==> src/rtl/axi_excl_monitor.sv <==
// AXI exclusive-access (LR/SC) reservation monitor with NUM_RSV per-ID granule reservations.
// Optional reservation lifetime counters are enabled by defining AXI_EXCL_TIMEOUT_EN.
module axi_excl_monitor #(
  parameter int unsigned ADDR_WIDTH     = 64,
  parameter int unsigned ID_WIDTH       = 4,
  parameter int unsigned NUM_RSV        = 4,
  parameter int unsigned GRAN_BITS      = 6,
  parameter int unsigned TIMEOUT_CYCLES = 1024
) (
  input  logic                         clk_i,
  input  logic                         rst_ni,
  input  logic                         ar_hs_i,
  input  logic                         ar_lock_i,
  input  logic [ID_WIDTH-1:0]          ar_id_i,
  input  logic [ADDR_WIDTH-1:0]        ar_addr_i,
  input  logic                         aw_valid_i,
  output logic                         aw_ready_o,
  input  logic                         aw_lock_i,
  input  logic [ID_WIDTH-1:0]          aw_id_i,
  input  logic [ADDR_WIDTH-1:0]        aw_addr_i,
  output logic                         res_valid_o,
  input  logic                         res_ready_i,
  output logic                         res_exokay_o,
  output logic                         res_do_write_o,
  output logic [ID_WIDTH-1:0]          res_id_o,
  output logic [$clog2(NUM_RSV+1)-1:0] rsv_count_o
);

  localparam int unsigned TagW    = ADDR_WIDTH - GRAN_BITS;
  localparam int unsigned IdxW    = (NUM_RSV > 1) ? $clog2(NUM_RSV) : 1;
  localparam int unsigned CountW  = $clog2(NUM_RSV + 1);

  logic [NUM_RSV-1:0]  valid_q, valid_d;
  logic [ID_WIDTH-1:0] id_q  [NUM_RSV];
  logic [ID_WIDTH-1:0] id_d  [NUM_RSV];
  logic [TagW-1:0]     tag_q [NUM_RSV];
  logic [TagW-1:0]     tag_d [NUM_RSV];
  logic [IdxW-1:0]     ptr_q, ptr_d;

  logic                res_valid_q, res_valid_d;
  logic                res_exokay_q;
  logic                res_do_write_q;
  logic [ID_WIDTH-1:0] res_id_q;

  logic                aw_hs;
  logic                ar_set;
  logic                sc_pass;
  logic [TagW-1:0]     aw_tag;
  logic [TagW-1:0]     ar_tag;
  logic                slot_found;
  logic [IdxW-1:0]     slot_idx;

  // Sub-granule address bits never take part in matching.
  logic unused_addr;
  assign unused_addr = ^{ar_addr_i[GRAN_BITS-1:0], aw_addr_i[GRAN_BITS-1:0]};

  assign aw_tag     = aw_addr_i[ADDR_WIDTH-1:GRAN_BITS];
  assign ar_tag     = ar_addr_i[ADDR_WIDTH-1:GRAN_BITS];
  assign aw_ready_o = rst_ni & (~res_valid_q | res_ready_i);
  assign aw_hs      = aw_valid_i & aw_ready_o;
  assign ar_set     = ar_hs_i & ar_lock_i;

`ifdef AXI_EXCL_TIMEOUT_EN
  localparam int unsigned CntW = (TIMEOUT_CYCLES > 1) ? $clog2(TIMEOUT_CYCLES) : 1;
  localparam logic [CntW-1:0] CntLast = CntW'(TIMEOUT_CYCLES - 1);

  logic [CntW-1:0]    cnt_q [NUM_RSV];
  logic [NUM_RSV-1:0] set_en;

  always_ff @(posedge clk_i) begin
    for (int i = 0; i < NUM_RSV; i++) begin
      if (!rst_ni || set_en[i]) begin
        cnt_q[i] <= '0;
      end else if (valid_q[i] && cnt_q[i] != CntLast) begin
        cnt_q[i] <= cnt_q[i] + 1'b1;
      end
    end
  end
`else
  logic unused_timeout;
  assign unused_timeout = (TIMEOUT_CYCLES == 0);
`endif

  // SC is always judged against the pre-cycle reservation state.
  always_comb begin
    sc_pass = 1'b0;
    for (int i = 0; i < NUM_RSV; i++) begin
      if (valid_q[i] && id_q[i] == aw_id_i && tag_q[i] == aw_tag) begin
        sc_pass = 1'b1;
      end
    end
  end

  always_comb begin
    valid_d    = valid_q;
    id_d       = id_q;
    tag_d      = tag_q;
    ptr_d      = ptr_q;
    slot_found = 1'b0;
    slot_idx   = '0;
`ifdef AXI_EXCL_TIMEOUT_EN
    set_en = '0;
    for (int i = 0; i < NUM_RSV; i++) begin
      if (valid_q[i] && cnt_q[i] == CntLast) begin
        valid_d[i] = 1'b0;
      end
    end
`endif

    if (aw_hs) begin
      for (int i = 0; i < NUM_RSV; i++) begin
        if (valid_q[i]) begin
          if (aw_lock_i && !sc_pass) begin
            // Failed SC still consumes this ID's (different-granule) reservation.
            if (id_q[i] == aw_id_i) begin
              valid_d[i] = 1'b0;
            end
          end else if (tag_q[i] == aw_tag) begin
            valid_d[i] = 1'b0;
          end
        end
      end
    end

    // Reservation placement sees the post-invalidation state so a new LR survives.
    if (ar_set) begin
      for (int i = 0; i < NUM_RSV; i++) begin
        if (!slot_found && valid_d[i] && id_d[i] == ar_id_i) begin
          slot_found = 1'b1;
          slot_idx   = IdxW'(i);
        end
      end
      for (int i = 0; i < NUM_RSV; i++) begin
        if (!slot_found && !valid_d[i]) begin
          slot_found = 1'b1;
          slot_idx   = IdxW'(i);
        end
      end
      if (!slot_found) begin
        slot_idx = ptr_q;
        ptr_d    = (ptr_q == IdxW'(NUM_RSV - 1)) ? '0 : ptr_q + 1'b1;
      end
      valid_d[slot_idx] = 1'b1;
      id_d[slot_idx]    = ar_id_i;
      tag_d[slot_idx]   = ar_tag;
`ifdef AXI_EXCL_TIMEOUT_EN
      set_en[slot_idx]  = 1'b1;
`endif
    end
  end

  always_comb begin
    res_valid_d = res_valid_q;
    if (aw_hs) begin
      res_valid_d = 1'b1;
    end else if (res_ready_i) begin
      res_valid_d = 1'b0;
    end
  end

  always_ff @(posedge clk_i) begin
    if (!rst_ni) begin
      valid_q        <= '0;
      ptr_q          <= '0;
      res_valid_q    <= 1'b0;
      res_exokay_q   <= 1'b0;
      res_do_write_q <= 1'b0;
      res_id_q       <= '0;
      for (int i = 0; i < NUM_RSV; i++) begin
        id_q[i]  <= '0;
        tag_q[i] <= '0;
      end
    end else begin
      valid_q     <= valid_d;
      ptr_q       <= ptr_d;
      id_q        <= id_d;
      tag_q       <= tag_d;
      res_valid_q <= res_valid_d;
      if (aw_hs) begin
        res_exokay_q   <= aw_lock_i & sc_pass;
        res_do_write_q <= ~aw_lock_i | sc_pass;
        res_id_q       <= aw_id_i;
      end
    end
  end

  always_comb begin
    rsv_count_o = '0;
    for (int i = 0; i < NUM_RSV; i++) begin
      rsv_count_o = rsv_count_o + CountW'(valid_q[i]);
    end
  end

  assign res_valid_o    = res_valid_q;
  assign res_exokay_o   = res_exokay_q;
  assign res_do_write_o = res_do_write_q;
  assign res_id_o       = res_id_q;

endmodule

==> config.mk <==
export PLATFORM = asap7
export DESIGN_NAME = axi_excl_monitor
export DESIGN_NICKNAME = d
export VERILOG_FILES = /design/src/rtl/axi_excl_monitor.sv
export SDC_FILE = /design/constraint.sdc
export NUM_CORES = 1
export LEC_CHECK = 0
export ABC_AREA = 1
export BUFFER_PORTS_ARGS = -buffer_cell BUFx2_ASAP7_75t_R
export CAP_MARGIN = 20
export CORE_MARGIN = 1.2
export CORE_UTILIZATION = 55
export CORNER = BC
export DETAILED_ROUTE_END_ITERATION = 8
export PLACE_DENSITY_LB_ADDON = 0.05
export SYNTH_ARGS = -nofsm -noshare
export SYNTH_HDL_FRONTEND = slang
export SYNTH_SLANG_ARGS = --single-unit
==> constraint.sdc <==
# times in ps, capacitances in fF
create_clock -name clk_i -period 530 [get_ports clk_i]
set_input_delay 53 -clock clk_i [delete_from_list [all_inputs] [get_ports clk_i]]
set_output_delay 53 -clock clk_i [all_outputs]
set_load 10 [all_outputs]
# ---- After elaboration in Yosys (flattened, before gate mapping)
# Cells that the tools add are included.
# Widths: inputs -> output; s select.
dict set report totals {
  ff_bits 261
  inputBits 143
  output_inout_bits 11
  elab_cells 140
}
dict set report classes {
  addsub 4
  order_cmp 4
  eq_ne 13
  n_mux 58
  n_bitwise 11
  n_reduce_logical 36
}
# operator n
set op_table {}
lappend op_table {{$bwmux 232} 1}
lappend op_table {{$eq 58x58->1} 4}
lappend op_table {{$demux 58 s2} 1}
lappend op_table {{$mux 58} 1}
lappend op_table {{$mux 1} 40}
lappend op_table {{$eq 4x4->1} 8}
lappend op_table {{$logic_and 1x1->1} 22}
lappend op_table {{$mux 2} 9}
lappend op_table {{$bwmux 16} 1}
lappend op_table {{$logic_not 1->1} 12}
lappend op_table {{$mux 4} 3}
lappend op_table {{$demux 4 s2} 1}
lappend op_table {{$and 1x1->1} 4}
lappend op_table {{$or 4x4->4} 1}
lappend op_table {{$add 2x1->3} 1}
lappend op_table {{$add 3x1->3} 1}
lappend op_table {{$ge 3x3->1 const B} 1}
lappend op_table {{$lt 2x3->1 const B} 1}
lappend op_table {{$lt 3x1->1 const B} 1}
lappend op_table {{$not 1->1} 3}
lappend op_table {{$not 2->3} 1}
lappend op_table {{$add 1x1->2} 1}
lappend op_table {{$add 2x1->2 const B} 1}
lappend op_table {{$demux 1 s2} 1}
lappend op_table {{5 further kinds} 6}

# ---- Depth between registers and ports, before layout
# Gate-level depths: netlist of the first run.
dict set report depth {
  ltp_word 54
  depth_mapped 26
  ltp_nobuf 22
}

# ---- Worst setup path before layout of the first run
# OpenSTA, ideal clock, no wires.
dict set report synth_path {
  kind {input -> register}
  startpoint {input port aw_addr_i[56]}
  endpoint {register tag_q[43] (netlist bit)}
  setup_ps 15.4
  arrival_time_ps 394.7
  required_time_ps 514.6
  path_slack_ps 119.9
  path_stages 25
  n_path_buf 4
  cell_sequence {BUFx3 -> XOR2x1 -> NAND2x1 -> NOR2x1 -> NAND2x1 -> NOR2x1 -> NAND2x1 -> NOR3x1 -> NOR2x1 -> NAND2x2 -> NOR2x1 -> NAND2x1 -> AOI21x1 -> NAND2x2 -> NAND2x2 -> INVx3 -> NAND3x1 -> NOR2x1 -> AOI21x1 -> BUFx6f -> NAND2x2 -> BUFx12f -> BUFx12f -> AND2x4 -> NOR2x2}
}
dict set report synth_between {
  elab_chain_len 53
  elab_cells_between_ends 81
  cone_classes {order compare: 2; eq/ne: 4; mux: 45; bitwise: 1; reduce/logical: 29}
}
# element line
set synth_lines {}
lappend synth_lines {{start, declared} 20} ;# input logic [ADDR_WIDTH-1:0] aw_addr_i,
lappend synth_lines {{$eq 58x58->1} {88, 118}}
lappend synth_lines {{$logic_and 1x1->1} 88} ;# if (valid_q[i] && id_q[i] == aw_id_i && tag_q[i] == aw_tag) begin
lappend synth_lines {{$mux 1 (4 in series)} 88}
lappend synth_lines {{$logic_not 1->1} 113} ;# if (aw_lock_i && !sc_pass) begin
lappend synth_lines {{$logic_and 1x1->1} 113}
lappend synth_lines {{$mux 1} 113}
lappend synth_lines {{$mux 1} 112} ;# if (valid_q[i]) begin
lappend synth_lines {{$mux 4 *} 110} ;# if (aw_hs) begin
lappend synth_lines {{[34 not listed]} n/a}
lappend synth_lines {{$mux 2 *} 139} ;# if (!slot_found) begin
lappend synth_lines {{$mux 2 *} 126} ;# if (ar_set) begin
lappend synth_lines {{$not 2->3 (implied by the code) *} 145} ;# tag_d[slot_idx] = ar_tag;
lappend synth_lines {{$ge 3x3->1 (implied by the code) / $lt 3x1->1 (equally long branches)} 145}
lappend synth_lines {{$logic_and 1x1->1 (implied by the code)} 145}
lappend synth_lines {{$mux 58 (implied by the code)} 145}
lappend synth_lines {{$demux 58 s2 *} 145}
lappend synth_lines {{$bwmux 232 *} 145}
lappend synth_lines {{end signal, assigned} 177} ;# tag_q <= tag_d;
lappend synth_lines {{end, declared} 36} ;# logic [TagW-1:0] tag_q [NUM_RSV];
# Mark *: on every way between the ends. The rest lies on a longest branch, timed or not. The select of a mux whose other input is x is not followed.
# A chain may end at the register's enable or synchronous reset.

# ---- Worst setup path in the final report of the first run
dict set report layout_path {
  startpoint {register tag_q[33] (netlist bit)}
  endpoint {register tag_q[67] (netlist bit)}
}
dict set report layout_between {
  elab_chain_len 50
  elab_cells_between_ends 69
  cone_classes {order compare: 2; eq/ne: 1; mux: 39; bitwise: 1; reduce/logical: 26}
}
# element line
set layout_lines {}
lappend layout_lines {{$eq 58x58->1 *} {88, 118}}
lappend layout_lines {{$logic_and 1x1->1} 88}
lappend layout_lines {{$mux 1} 88}
lappend layout_lines {{$logic_not 1->1} 113}
lappend layout_lines {{$logic_and 1x1->1} 113}
lappend layout_lines {{$mux 1} 113}
lappend layout_lines {{$mux 1} 112}
lappend layout_lines {{$mux 4 *} 110}
lappend layout_lines {{[34 not listed]} n/a}
lappend layout_lines {{$mux 2 *} 139}
lappend layout_lines {{$mux 2 *} 126}
lappend layout_lines {{$not 2->3 (implied by the code) *} 145}
lappend layout_lines {{$ge 3x3->1 (implied by the code) / $lt 3x1->1 (equally long branches)} 145}
lappend layout_lines {{$logic_and 1x1->1 (implied by the code)} 145}
lappend layout_lines {{$mux 58 (implied by the code)} 145}
lappend layout_lines {{$demux 58 s2 *} 145}
lappend layout_lines {{$bwmux 232 *} 145}
# Marked as above.

==> results of run 1 <==
## logic make-up (layout without fill, tap and decap cells)
logic type	count (synthesis)	count (layout)	share of synthesized area
simple gates	918	918	0.314
compound gates	416	416	0.161
buf+inv	385	469	0.0876
xor+xnor	347	347	0.185
flops	261	261	0.252
fa+ha+maj	1	1	0.000676
## final cells by class
| type | count | area [um^2] | share of cell area |
|---|---|---|---|
| repair buffers | 200 | 17.2 | 0.0545 |
| clock buffers | 25 | 6.56 | 0.0208 |
| inverters | 241 | 10.6 | 0.0337 |
| multi-input cells | 1682 | 200 | 0.633 |
| flip-flops and latches | 261 | 76.1 | 0.241 |
| well taps | 172 | 5.02 | 0.0159 |
| clock inverters | 3 | 0.277 | 0.000878 |
## metal layers
| layer | global-route usage | wire [um] |
|---|---|---|
| M2 | 0.314 | 2960 |
| M7 | 0 | 0 |
| M3 | 0.272 | 3670 |
| M4 | 0.0319 | 665 |
| M6 | 0 | 2 |
| M5 | 0.0233 | 191 |
## Yosys cell counts, types with 26 or more instances
cell,n,area [um^2]
NAND2x1,201,17.6
DFFHQNx1,261,76.1
AOI21x1,135,15.7
BUFx6f,26,3.79
BUFx3,30,2.62
XOR2x2,193,31.0
XNOR2x2,140,22.5
NAND3x1,148,23.7
NOR2x1,300,26.2
AND2x2,150,13.1
BUFx2,59,4.30
INVx1,238,10.4
OAI21x1,255,29.7
AND4x1,35,3.57
## power groups by stage
stage	clock network [mW]	registers, mW	logic [mW]
floorplan	0	0.807	0.370
global placement	0	0.809	0.459
detailed placement	0	0.809	0.461
CTS	0.639	0.786	0.462
global route	0.661	0.784	0.477
finish	0.636	0.784	0.463
## worst reg2reg max path: cells and delay by family, from the launching register on
kind / cells / stage delay, ps
AO/OA/AOI/OAI: 3 / 58
XOR/XNOR: 1 / 30
buffers and inverters: 3 / 138
AND/OR/NAND/NOR: 15 / 214
flip-flops: 1 / 54
## state kept, by name, summed over array words and instances, names as in the netlist
register        cells
res_id_o            4
res_valid_o         1
ptr_q               2
id_q               16
tag_q             232
valid_q             4
res_exokay_o        1
res_do_write_o      1
## how the worst min path moves through the flow
| stage | slack, ps | to | start | cells past startpoint |
|---|---|---|---|---|
| 2_1_floorplan | 45 | tag_q[102]$_SDFFE_PN0P_ | tag_q[102]$_SDFFE_PN0P_ | 3 |
| 5_1_grt | 2 | tag_q[147]$_SDFFE_PN0P_ | ar_addr_i[37] | 3 |
| 6_report | 6 | tag_q[147]$_SDFFE_PN0P_ | ar_addr_i[37] | 3 |
| 3_5_place_dp | 47 | tag_q[175]$_SDFFE_PN0P_ | tag_q[175]$_SDFFE_PN0P_ | 3 |
| 4_1_cts | 0.1 | res_valid_o$_SDFFE_PN0P_ | aw_valid_i | 2 |
| 3_3_place_gp | 46 | tag_q[79]$_SDFFE_PN0P_ | tag_q[79]$_SDFFE_PN0P_ | 3 |
## timing repair
action,in CTS,in global routing
hold buffers,0,1
setup buffers,0,0
hold endpoints to repair,0,1
==> out/summary.txt, run 1 <==
Status -> completed
Syn nets -> 2472
# IOs -> 154
Syn Inst Count -> 2328
MaxCap Viol Count -> 0
Clock root buffer -> BUFx8
Most frequent cells in the layout -> 300 x NOR2x1, 261 x DFFHQNx1, 255 x OAI21x1, 238 x INVx1, 201 x NAND2x1
RSZ-0062 raised after global routing -> false
Critical path class -> reg2reg
GRT overflow -> 0
DIE AREA -> 667 um^2
Yosys reg bits -> 261
Placed Area -> 308 um^2
Max IR drop VDD -> 3070 uV
Fmax -> 1950 MHz
P_leak -> 213 nW
Worst slew pin tran -> 223 ps
Slew headroom -> 0.305
Final Skew -> 10.3 ps
CP Launch Point -> tag_q[33]$_SDFFE_PN0P_
Crit. End Element -> register
Netlist cell types -> 38
Final Non-Filler Cells -> 2584
Share of cells above drive strength 1 -> 0.311
Worst hold-check path type -> in2reg
Combinational power share -> 0.246
Setup tns final -> 0 ps
Hold Vio Cnt, Final -> 0
Utilization after layout -> 0.581
Fin nets -> 2546
Worst reg2reg path depth -> 22
Final ANT Viol Nets -> 0
First-pass GRT wire length -> 10800 um
Worst Path Arrival -> 564 ps
Int Pwr -> 1.32 mW
TritonCTS clock tree -> built
Vias -> 19800
Num Clock Sinks -> 261
Gp weighted congestion -> 0.647
Clock Power Share -> 0.338
CTS Buf Count -> 16
Tot GR Track Use -> 0.132
NetSw -> 0.566 mW
DRC Markers -> 0
CP startpoint kind -> register
Max-slew violations -> 0
Worst Path Buf+Inv -> 3
CP dominant cell by count -> NOR2x1
Vias/cell -> 7.65
Clk pin slew, worst setup/hold paths -> 14 ps
Syn-to-layout area delta -> 4.47%
HPWL after DPL -> 6040 um
Worst-Skew Late Latency -> 71 ps
Num rows -> 86
DRT Wirelength -> 7480 um
DP Cell Count -> 2554
Switching part of the total -> 0.300
Largest net degree at the start of global routing -> 79
CP delay by family, top -> simple AND/OR/NAND/NOR gates
Async S/R FF share, synth -> 0
Sequential share of power -> 0.416
Chip Height -> 25.8 um
Pwr Total -> 1.88 mW
Initial Utilization -> 0.556
Vias in the first global route -> 17700
Dominant synthesized flop cell -> DFFHQNx1
DRT iter0 DRCs -> 286
Port Buf Inserts -> 141
Reg-to-Reg Start -> tag_q[33]$_SDFFE_PN0P_
Max stage delay on crit path -> 54 ps
Placeable Area -> 543 um^2
Crit path capture -> tag_q[67]$_SDFFE_PN0P_
Crit path max fanout -> 69
# diodes -> 0
Power per cell area -> 5970 nW/um^2
Final instance area -> 315 um^2
Fillcell total -> 2969
Pre-CTS setup slack -> 28.1 ps
Commonest non-fill, non-tap cell in the layout -> NOR2x1
Post-CTS resize count -> 0
Mapped Area -> 302 um^2
CTS H-tree depth -> 1
DRT Pass-1 Iters -> 4
Syn. warnings -> 1
Worst Path Required -> 582 ps
Crit share post-route -> 0.965
Stages on worst setup path -> 22
Final Critical Period -> 512 ps
Die Wd -> 25.8 um
WHS -> 6.08 ps
Reg2Reg Capture Point -> tag_q[67]$_SDFFE_PN0P_
Largest buffer count on any clock path -> 3
Final setup violation count -> 0
Post-route setup slack -> 18.4 ps
Post-synthesis sequential area ratio -> 0.252
Critical-path cell list -> XOR2x2 > NAND2x1 > NOR2x1 > NAND2x1 > NOR2x1 > NAND2x1 > NOR3x1 > NOR2x1 > NAND2x2 > NOR2x1 > NAND2x1 > AOI21x1 > NAND2x2 > NAND2x2 > INVx3 > NAND3x1 > NOR2x1 > AOI21x1 > BUFx24 > BUFx3 > NAND3x1 > AOI21x1
Worst R2R Setup Slack -> 18 ps
Cell at the slowest stage of the critical path -> DFFHQNx1
WL/cell -> 2.90 um
Post-Syn Area per Cell -> 0.130 um^2
No activity file was read; power rests on OpenSTA's default activity.
==> run 2, diff against run 1 <==
--- a/config.mk
+++ b/config.mk
@@ -16,3 +16,4 @@
 export SYNTH_ARGS = -nofsm -noshare
 export SYNTH_HDL_FRONTEND = slang
 export SYNTH_SLANG_ARGS = --single-unit
+export TNS_END_PERCENT = 30
==> constraint.sdc (replaced) <==
# times in ps, capacitances in fF
create_clock -name clk_i -period 579 [get_ports clk_i]
set_input_delay 57.9 -clock clk_i [delete_from_list [all_inputs] [get_ports clk_i]]
set_output_delay 57.9 -clock clk_i [all_outputs]
set_load 10 [all_outputs]
==> run 2 against run 1 <==
The flow now finishes with violations (max-slew violations). Flip-flop and latch count did not move. Sequential share of layout area up 0.16 points. Non-clock buffer count is 16 lower. Combinational power decreased by 8.0%. Via count hardly changed. Global-route usage hardly changed. Largest power group unchanged.
==> out/summary.txt, run 2 (same netlist as run 1, synthesis figures left out) <==
Status -> complete, but fails checks (was completed)
Violated checks -> max-slew violations
Crit share post-route -> 0.940 (was 0.965)
Slew headroom -> -0.000716 (was 0.305)
Port Buf Inserts -> 141 (unchanged)
Top flop regs -> tag_q: 232 flops, id_q: 16 flops (unchanged)
MaxCap Viol Count -> 0 (unchanged)
DRT Wirelength -> 7490 um (was 7480 um)
Worst Path Required -> 636 ps (was 582 ps)
HPWL after DPL -> 5940 um (was 6040 um)
Initial Utilization -> 0.556 (unchanged)
Fillcell total -> 2955 (was 2969)
Final setup violation count -> 0 (unchanged)
Max stage delay on crit path -> 61 ps (was 54 ps)
Worst-Skew Late Latency -> 71 ps (about the same)
DRT Pass-1 Iters -> 4 (unchanged)
Worst Path Arrival -> 601 ps (was 564 ps)
Final ANT Viol Nets -> 0 (unchanged)
Pwr Total -> 1.70 mW (was 1.88 mW)
Critical-path cell list -> XOR2x2 > INVx1 > OR4x1 > NOR2x1 > INVx1 > NOR3x1 > NOR2x1 > NAND2x2 > NOR2x1 > NAND2x1 > AOI21x1 > NAND2x2 > NAND2x2 > INVx3 > NAND3x1 > NOR2x1 > AOI21x1 > BUFx24 > BUFx16f > NAND3x1 > AOI21x1 (was XOR2x2 > NAND2x1 > NOR2x1 > NAND2x1 > NOR2x1 > NAND2x1 > NOR3x1 > NOR2x1 > NAND2x2 > NOR2x1 > NAND2x1 > AOI21x1 > NAND2x2 > NAND2x2 > INVx3 > NAND3x1 > NOR2x1 > AOI21x1 > BUFx24 > BUFx3 > NAND3x1 > AOI21x1)
Utilization after layout -> 0.577 (was 0.581)
Most frequent cells in the layout -> 300 x NOR2x1, 261 x DFFHQNx1, 255 x OAI21x1, 238 x INVx1, 201 x NAND2x1 (unchanged)
Placeable Area -> 543 um^2 (unchanged)
Combinational power share -> 0.251 (was 0.246)
Fin nets -> 2530 (was 2546)
Setup tns final -> 0 ps (unchanged)
Final Skew -> 8.13 ps (was 10.3 ps)
WL/cell -> 2.92 um (was 2.90 um)
Max IR drop VDD -> 2310 uV (was 3070 uV)
Int Pwr -> 1.18 mW (was 1.32 mW)
Crit. End Element -> register (unchanged)
Vias in the first global route -> 17400 (was 17700)
Num rows -> 86 (unchanged)
First-pass GRT wire length -> 10800 um (about the same)
Switching part of the total -> 0.305 (was 0.300)
CTS H-tree depth -> 1 (unchanged)
Clk pin slew, worst setup/hold paths -> 14 ps (about the same)
Tot GR Track Use -> 0.132 (about the same)
DRT iter0 DRCs -> 337 (was 286)
Max-slew violations -> 1 (was 0)
Power per cell area -> 5420 nW/um^2 (was 5970 nW/um^2)
Final Non-Filler Cells -> 2567 (was 2584)
Vias -> 19800 (about the same)
Largest buffer count on any clock path -> 3 (unchanged)
Crit path max fanout -> 59 (was 69)
Sequential share of power -> 0.423 (was 0.416)
CP delay by family, top -> simple AND/OR/NAND/NOR gates (unchanged)
Gp weighted congestion -> 0.644 (was 0.647)
Chip Height -> 25.8 um (unchanged)
RSZ-0062 raised after global routing -> false (unchanged)
Num Clock Sinks -> 261 (unchanged)
DRC Markers -> 0 (unchanged)
TritonCTS clock tree -> built (unchanged)
NetSw -> 0.517 mW (was 0.566 mW)
CP startpoint kind -> register (unchanged)
Placed Area -> 306 um^2 (was 308 um^2)
Post-CTS resize count -> 0 (unchanged)
Hold_buf cts -> 0 (unchanged)
# IOs -> 154 (unchanged)
DIE AREA -> 667 um^2 (unchanged)
Largest net degree at the start of global routing -> 115 (was 79)
CTS Buf Count -> 16 (unchanged)
Fmax -> 1840 MHz (was 1950 MHz)
Worst hold-check path type -> in2reg (unchanged)
Post-route setup slack -> 34.5 ps (was 18.4 ps)
Largest register by flop count -> tag_q (unchanged)
Worst slew pin tran -> 320 ps (was 223 ps)
Commonest non-fill, non-tap cell in the layout -> NOR2x1 (unchanged)
Hold Vio Cnt, Final -> 0 (unchanged)
DP Cell Count -> 2539 (was 2554)
P_leak -> 210 nW (was 213 nW)
Pre-CTS setup slack -> 71.8 ps (was 28.1 ps)
# diodes -> 0 (unchanged)
Largest register FFs -> 232 (unchanged)
Vias/cell -> 7.70 (was 7.65)
GRT overflow -> 0 (unchanged)
Cell at the slowest stage of the critical path -> NAND3x1 (was DFFHQNx1)
Worst Path Buf+Inv -> 5 (was 3)
Postcts setup bufs -> 0 (unchanged)
Final instance area -> 313 um^2 (was 315 um^2)
Clock Power Share -> 0.326 (was 0.338)
Clock root buffer -> BUFx8 (unchanged)
Critical path class -> reg2reg (unchanged)
Die Wd -> 25.8 um (unchanged)
Final Critical Period -> 544 ps (was 512 ps)
WHS -> 8.21 ps (was 6.08 ps)
Share of cells above drive strength 1 -> 0.306 (was 0.311)
CP dominant cell by count -> NOR2x1 (unchanged)
Syn-to-layout area delta -> 3.78% (was 4.47%)
run 2: routing by layer:
metal / vias up / track usage / share of wire / wire length, um
M6: 0 / 0 / 0.00053 / 4
M4: 148 / 0.0337 / 0.092 / 688
M1: 7426 / - / - / -
M2: 11100 / 0.311 / 0.39 / 2950
M3: 1086 / 0.270 / 0.48 / 3620
M5: 6 / 0.0253 / 0.031 / 230
M7: - / 0 / 0 / 0
run 2: power groups by stage:
stage          clock network [mW]  registers [mW]  logic [mW]
6_report                    0.553           0.718       0.426
5_1_grt                     0.576           0.718       0.437
4_1_cts                     0.556           0.719       0.421
3_5_place_dp                    0           0.741       0.419
3_3_place_gp                    0           0.741       0.418
2_1_floorplan                   0           0.738       0.339
run 2: area by class of cell:
| class | count | area (um^2) | area share |
|---|---|---|---|
| clock buffer | 24 | 6.05 | 0.0193 |
| tap | 172 | 5.02 | 0.0160 |
| sequential | 261 | 76.1 | 0.243 |
| multi-input combinational | 1682 | 200 | 0.637 |
| inverter | 241 | 10.6 | 0.0339 |
| clock inverter | 3 | 0.496 | 0.00158 |
| timing repair buffer | 184 | 15.4 | 0.0492 |
run 2: final timing paths:
kind / start / end / slack (ps) / cells after the start
worst max-delay path: id_q[5]$_SDFFE_PN0P_ / tag_q[89]$_SDFFE_PN0P_ / 35 / 21
worst min register to register: tag_q[58]$_SDFFE_PN0P_ / tag_q[58]$_SDFFE_PN0P_ / 47 / 3
worst min-delay path: aw_valid_i / res_valid_o$_SDFFE_PN0P_ / 8 / 2
worst max register to register: id_q[5]$_SDFFE_PN0P_ / tag_q[89]$_SDFFE_PN0P_ / 35 / 21
run 2: worst reg2reg max path: stages, from the launching register on:
cell,delay [ps]
DFFHQNx1,46
XOR2x2,28
INVx1,5
OR4x1,33
NOR2x1,19
INVx1,12
NOR3x1,12
NOR2x1,13
NAND2x2,15
NOR2x1,17
NAND2x1,12
AOI21x1,20
NAND2x2,23
NAND2x2,13
INVx3,9
NAND3x1,12
NOR2x1,15
AOI21x1,14
BUFx24,27
BUFx16f,28
NAND3x1,151
AOI21x1,11
==> run 3, diff against run 2 <==
--- a/config.mk
+++ b/config.mk
@@ -12,7 +12,7 @@
 export CORE_UTILIZATION = 55
 export CORNER = BC
 export DETAILED_ROUTE_END_ITERATION = 8
-export PLACE_DENSITY_LB_ADDON = 0.05
+export PLACE_DENSITY = 0.75
 export SYNTH_ARGS = -nofsm -noshare
 export SYNTH_HDL_FRONTEND = slang
 export SYNTH_SLANG_ARGS = --single-unit
==> run 3 against run 2 <==
The run now ends clean. Largest cell class unchanged. Critical path type unchanged. Via count about the same. First-iteration DRC count decreased by 10%. Design area about the same. Critical path depth increased by 1. Critical endpoint is now tag_q[103]$_SDFFE_PN0P_. Routed wire length decreased by 4.1%.
==> out/summary.txt, run 3 (same netlist as run 1, synthesis figures left out) <==
Worst-Skew Late Latency -> 69 ps (was 71 ps)
Commonest non-fill, non-tap cell in the layout -> NOR2x1 (unchanged)
GRT overflow -> 0 (unchanged)
# IOs -> 154 (unchanged)
Num Clock Sinks -> 261 (unchanged)
Crit path max fanout -> 62 (was 59)
NetSw -> 0.508 mW (was 0.517 mW)
TritonCTS clock tree -> built (unchanged)
DRT iter0 DRCs -> 302 (was 337)
Combinational power share -> 0.253 (was 0.251)
Sequential share of power -> 0.425 (was 0.423)
Vias -> 19800 (about the same)
Pwr Total -> 1.69 mW (was 1.70 mW)
First-pass GRT wire length -> 10500 um (was 10800 um)
WHS -> 7.51 ps (was 8.21 ps)
Most frequent cells in the layout -> 300 x NOR2x1, 261 x DFFHQNx1, 255 x OAI21x1, 238 x INVx1, 201 x NAND2x1 (unchanged)
DIE AREA -> 667 um^2 (unchanged)
WL/cell -> 2.80 um (was 2.92 um)
Int Pwr -> 1.18 mW (about the same)
Routed wl M4 -> 791 um (was 688 um)
Power per cell area -> 5390 nW/um^2 (was 5420 nW/um^2)
Vias/cell -> 7.71 (was 7.70)
# diodes -> 0 (unchanged)
Crit. End Element -> register (unchanged)
DRT Wirelength -> 7180 um (was 7490 um)
Gp weighted congestion -> 0.654 (was 0.644)
DRC Markers -> 0 (unchanged)
Final ANT Viol Nets -> 0 (unchanged)
Slew headroom -> 0.104 (was -0.000716)
Max IR drop VDD -> 2540 uV (was 2310 uV)
Initial Utilization -> 0.556 (unchanged)
Utilization after layout -> 0.577 (about the same)
Largest net degree at the start of global routing -> 79 (was 115)
Max-slew violations -> 0 (was 1)
Share of cells above drive strength 1 -> 0.305 (was 0.306)
HPWL after DPL -> 5710 um (was 5940 um)
Top flop regs -> tag_q: 232 flops, id_q: 16 flops (unchanged)
MaxCap Viol Count -> 0 (unchanged)
Clk pin slew, worst setup/hold paths -> 14 ps (about the same)
Clock Power Share -> 0.322 (was 0.326)
P_leak -> 210 nW (about the same)
Final Critical Period -> 554 ps (was 544 ps)
Vias in the first global route -> 17700 (was 17400)
Tot GR Track Use -> 0.127 (was 0.132)
Switching part of the total -> 0.301 (was 0.305)
Worst slew pin tran -> 287 ps (was 320 ps)
Hold Vio Cnt, Final -> 0 (unchanged)
Chip Height -> 25.8 um (unchanged)
Hold_buf cts -> 0 (unchanged)
Die Wd -> 25.8 um (unchanged)
Crit share post-route -> 0.958 (was 0.940)
Port Buf Inserts -> 141 (unchanged)
Final Skew -> 7.24 ps (was 8.13 ps)
Largest buffer count on any clock path -> 3 (unchanged)
Worst R2R Setup Slack -> 25 ps (was 35 ps)
Largest register by flop count -> tag_q (unchanged)
M2 WL -> 2690 um (was 2950 um)
Fin nets -> 2527 (was 2530)
DRT Pass-1 Iters -> 4 (unchanged)
Worst Path Required -> 636 ps (about the same)
CTS Buf Count -> 16 (unchanged)
Syn-to-layout area delta -> 3.76% (was 3.78%)
Final setup violation count -> 0 (unchanged)
Num rows -> 86 (unchanged)
Status -> completed (was complete, but fails checks)
RSZ-0062 raised after global routing -> false (unchanged)
CTS H-tree depth -> 1 (unchanged)
Worst Path Arrival -> 612 ps (was 601 ps)
CP startpoint kind -> register (unchanged)
Worst hold-check path type -> in2reg (unchanged)
Setup tns final -> 0 ps (unchanged)
Placeable Area -> 543 um^2 (unchanged)
Fmax -> 1800 MHz (was 1840 MHz)
Largest register FFs -> 232 (unchanged)
Clock root buffer -> BUFx8 (unchanged)
M3 WL -> 3470 um (was 3620 um)
Critical path class -> reg2reg (unchanged)
==> run 3: stage by stage <==
stage / std cells / setup slack [ps] / cell area, um^2
after floorplan: 2328 / 164 / 302
after global placement: 2536 / 40.7 / 307
after detailed placement: 2536 / 38.9 / 307
after CTS: 2564 / 79.8 / 313
after global routing: 2565 / 1.60 / 313
final: 2565 / 24.5 / 313
==> run 3: worst paths after layout <==
check	cells past startpoint	end	startpoint
worst max-delay path	22	tag_q[103]$_SDFFE_PN0P_	id_q[5]$_SDFFE_PN0P_
worst min-delay path	2	res_valid_o$_SDFFE_PN0P_	aw_valid_i
worst max register to register	22	tag_q[103]$_SDFFE_PN0P_	id_q[5]$_SDFFE_PN0P_
worst min register to register	3	tag_q[186]$_SDFFE_PN0P_	tag_q[186]$_SDFFE_PN0P_
==> run 3: worst max-delay path, stage by stage (launching register included) <==
cell and delay [ps]:
DFFHQNx1 45, XOR2x2 28, INVx1 5, OR4x1 33, NOR2x1 19, INVx1 12, NOR3x1 12, NOR2x1 13
NAND2x2 16, NOR2x1 15, NAND2x1 12, AOI21x1 19, NAND2x2 20, NAND2x2 13, INVx3 9, NAND3x1 11
NOR2x1 15, AOI21x1 18, BUFx24 27, BUFx16f 23, BUFx12f 46, NAND3x1 28, AOI21x1 9
==> run 3: repair_timing <==
| item | CTS | global route |
|---|---|---|
| setup buffers | 0 | 0 |
| resized for setup | 0 | 2 |
| endpoints found under the setup margin | 0 | 6 |
==> run 3: area by class of cell <==
class	count	area, um^2
fillers	2731	230
multi-input cells	1682	200
flip-flops and latches	261	76.1
repair buffers	181	15.6
inverters	241	10.6
clock buffers	26	6.12
well taps	172	5.02
clock inverters	2	0.146
==> run 3: power groups by stage <==
stage | combinational, mW | sequential, mW | clock, mW
finish | 0.427 | 0.718 | 0.543
global route | 0.438 | 0.718 | 0.563
CTS | 0.420 | 0.719 | 0.544
detailed placement | 0.419 | 0.741 | 0
global placement | 0.416 | 0.740 | 0
floorplan | 0.339 | 0.738 | 0
==> run 3: per-layer routing <==
| layer | vias to the layer above | track usage | share of wire |
|---|---|---|---|
| M1 | 7424 | - | - |
| M2 | 11000 | 0.297 | 0.37 |
| M3 | 1227 | 0.260 | 0.48 |
| M4 | 165 | 0.0356 | 0.11 |
| M5 | 4 | 0.0239 | 0.032 |
| M6 | 0 | 0 | 0.00042 |
| M7 | - | 0 | 0 |
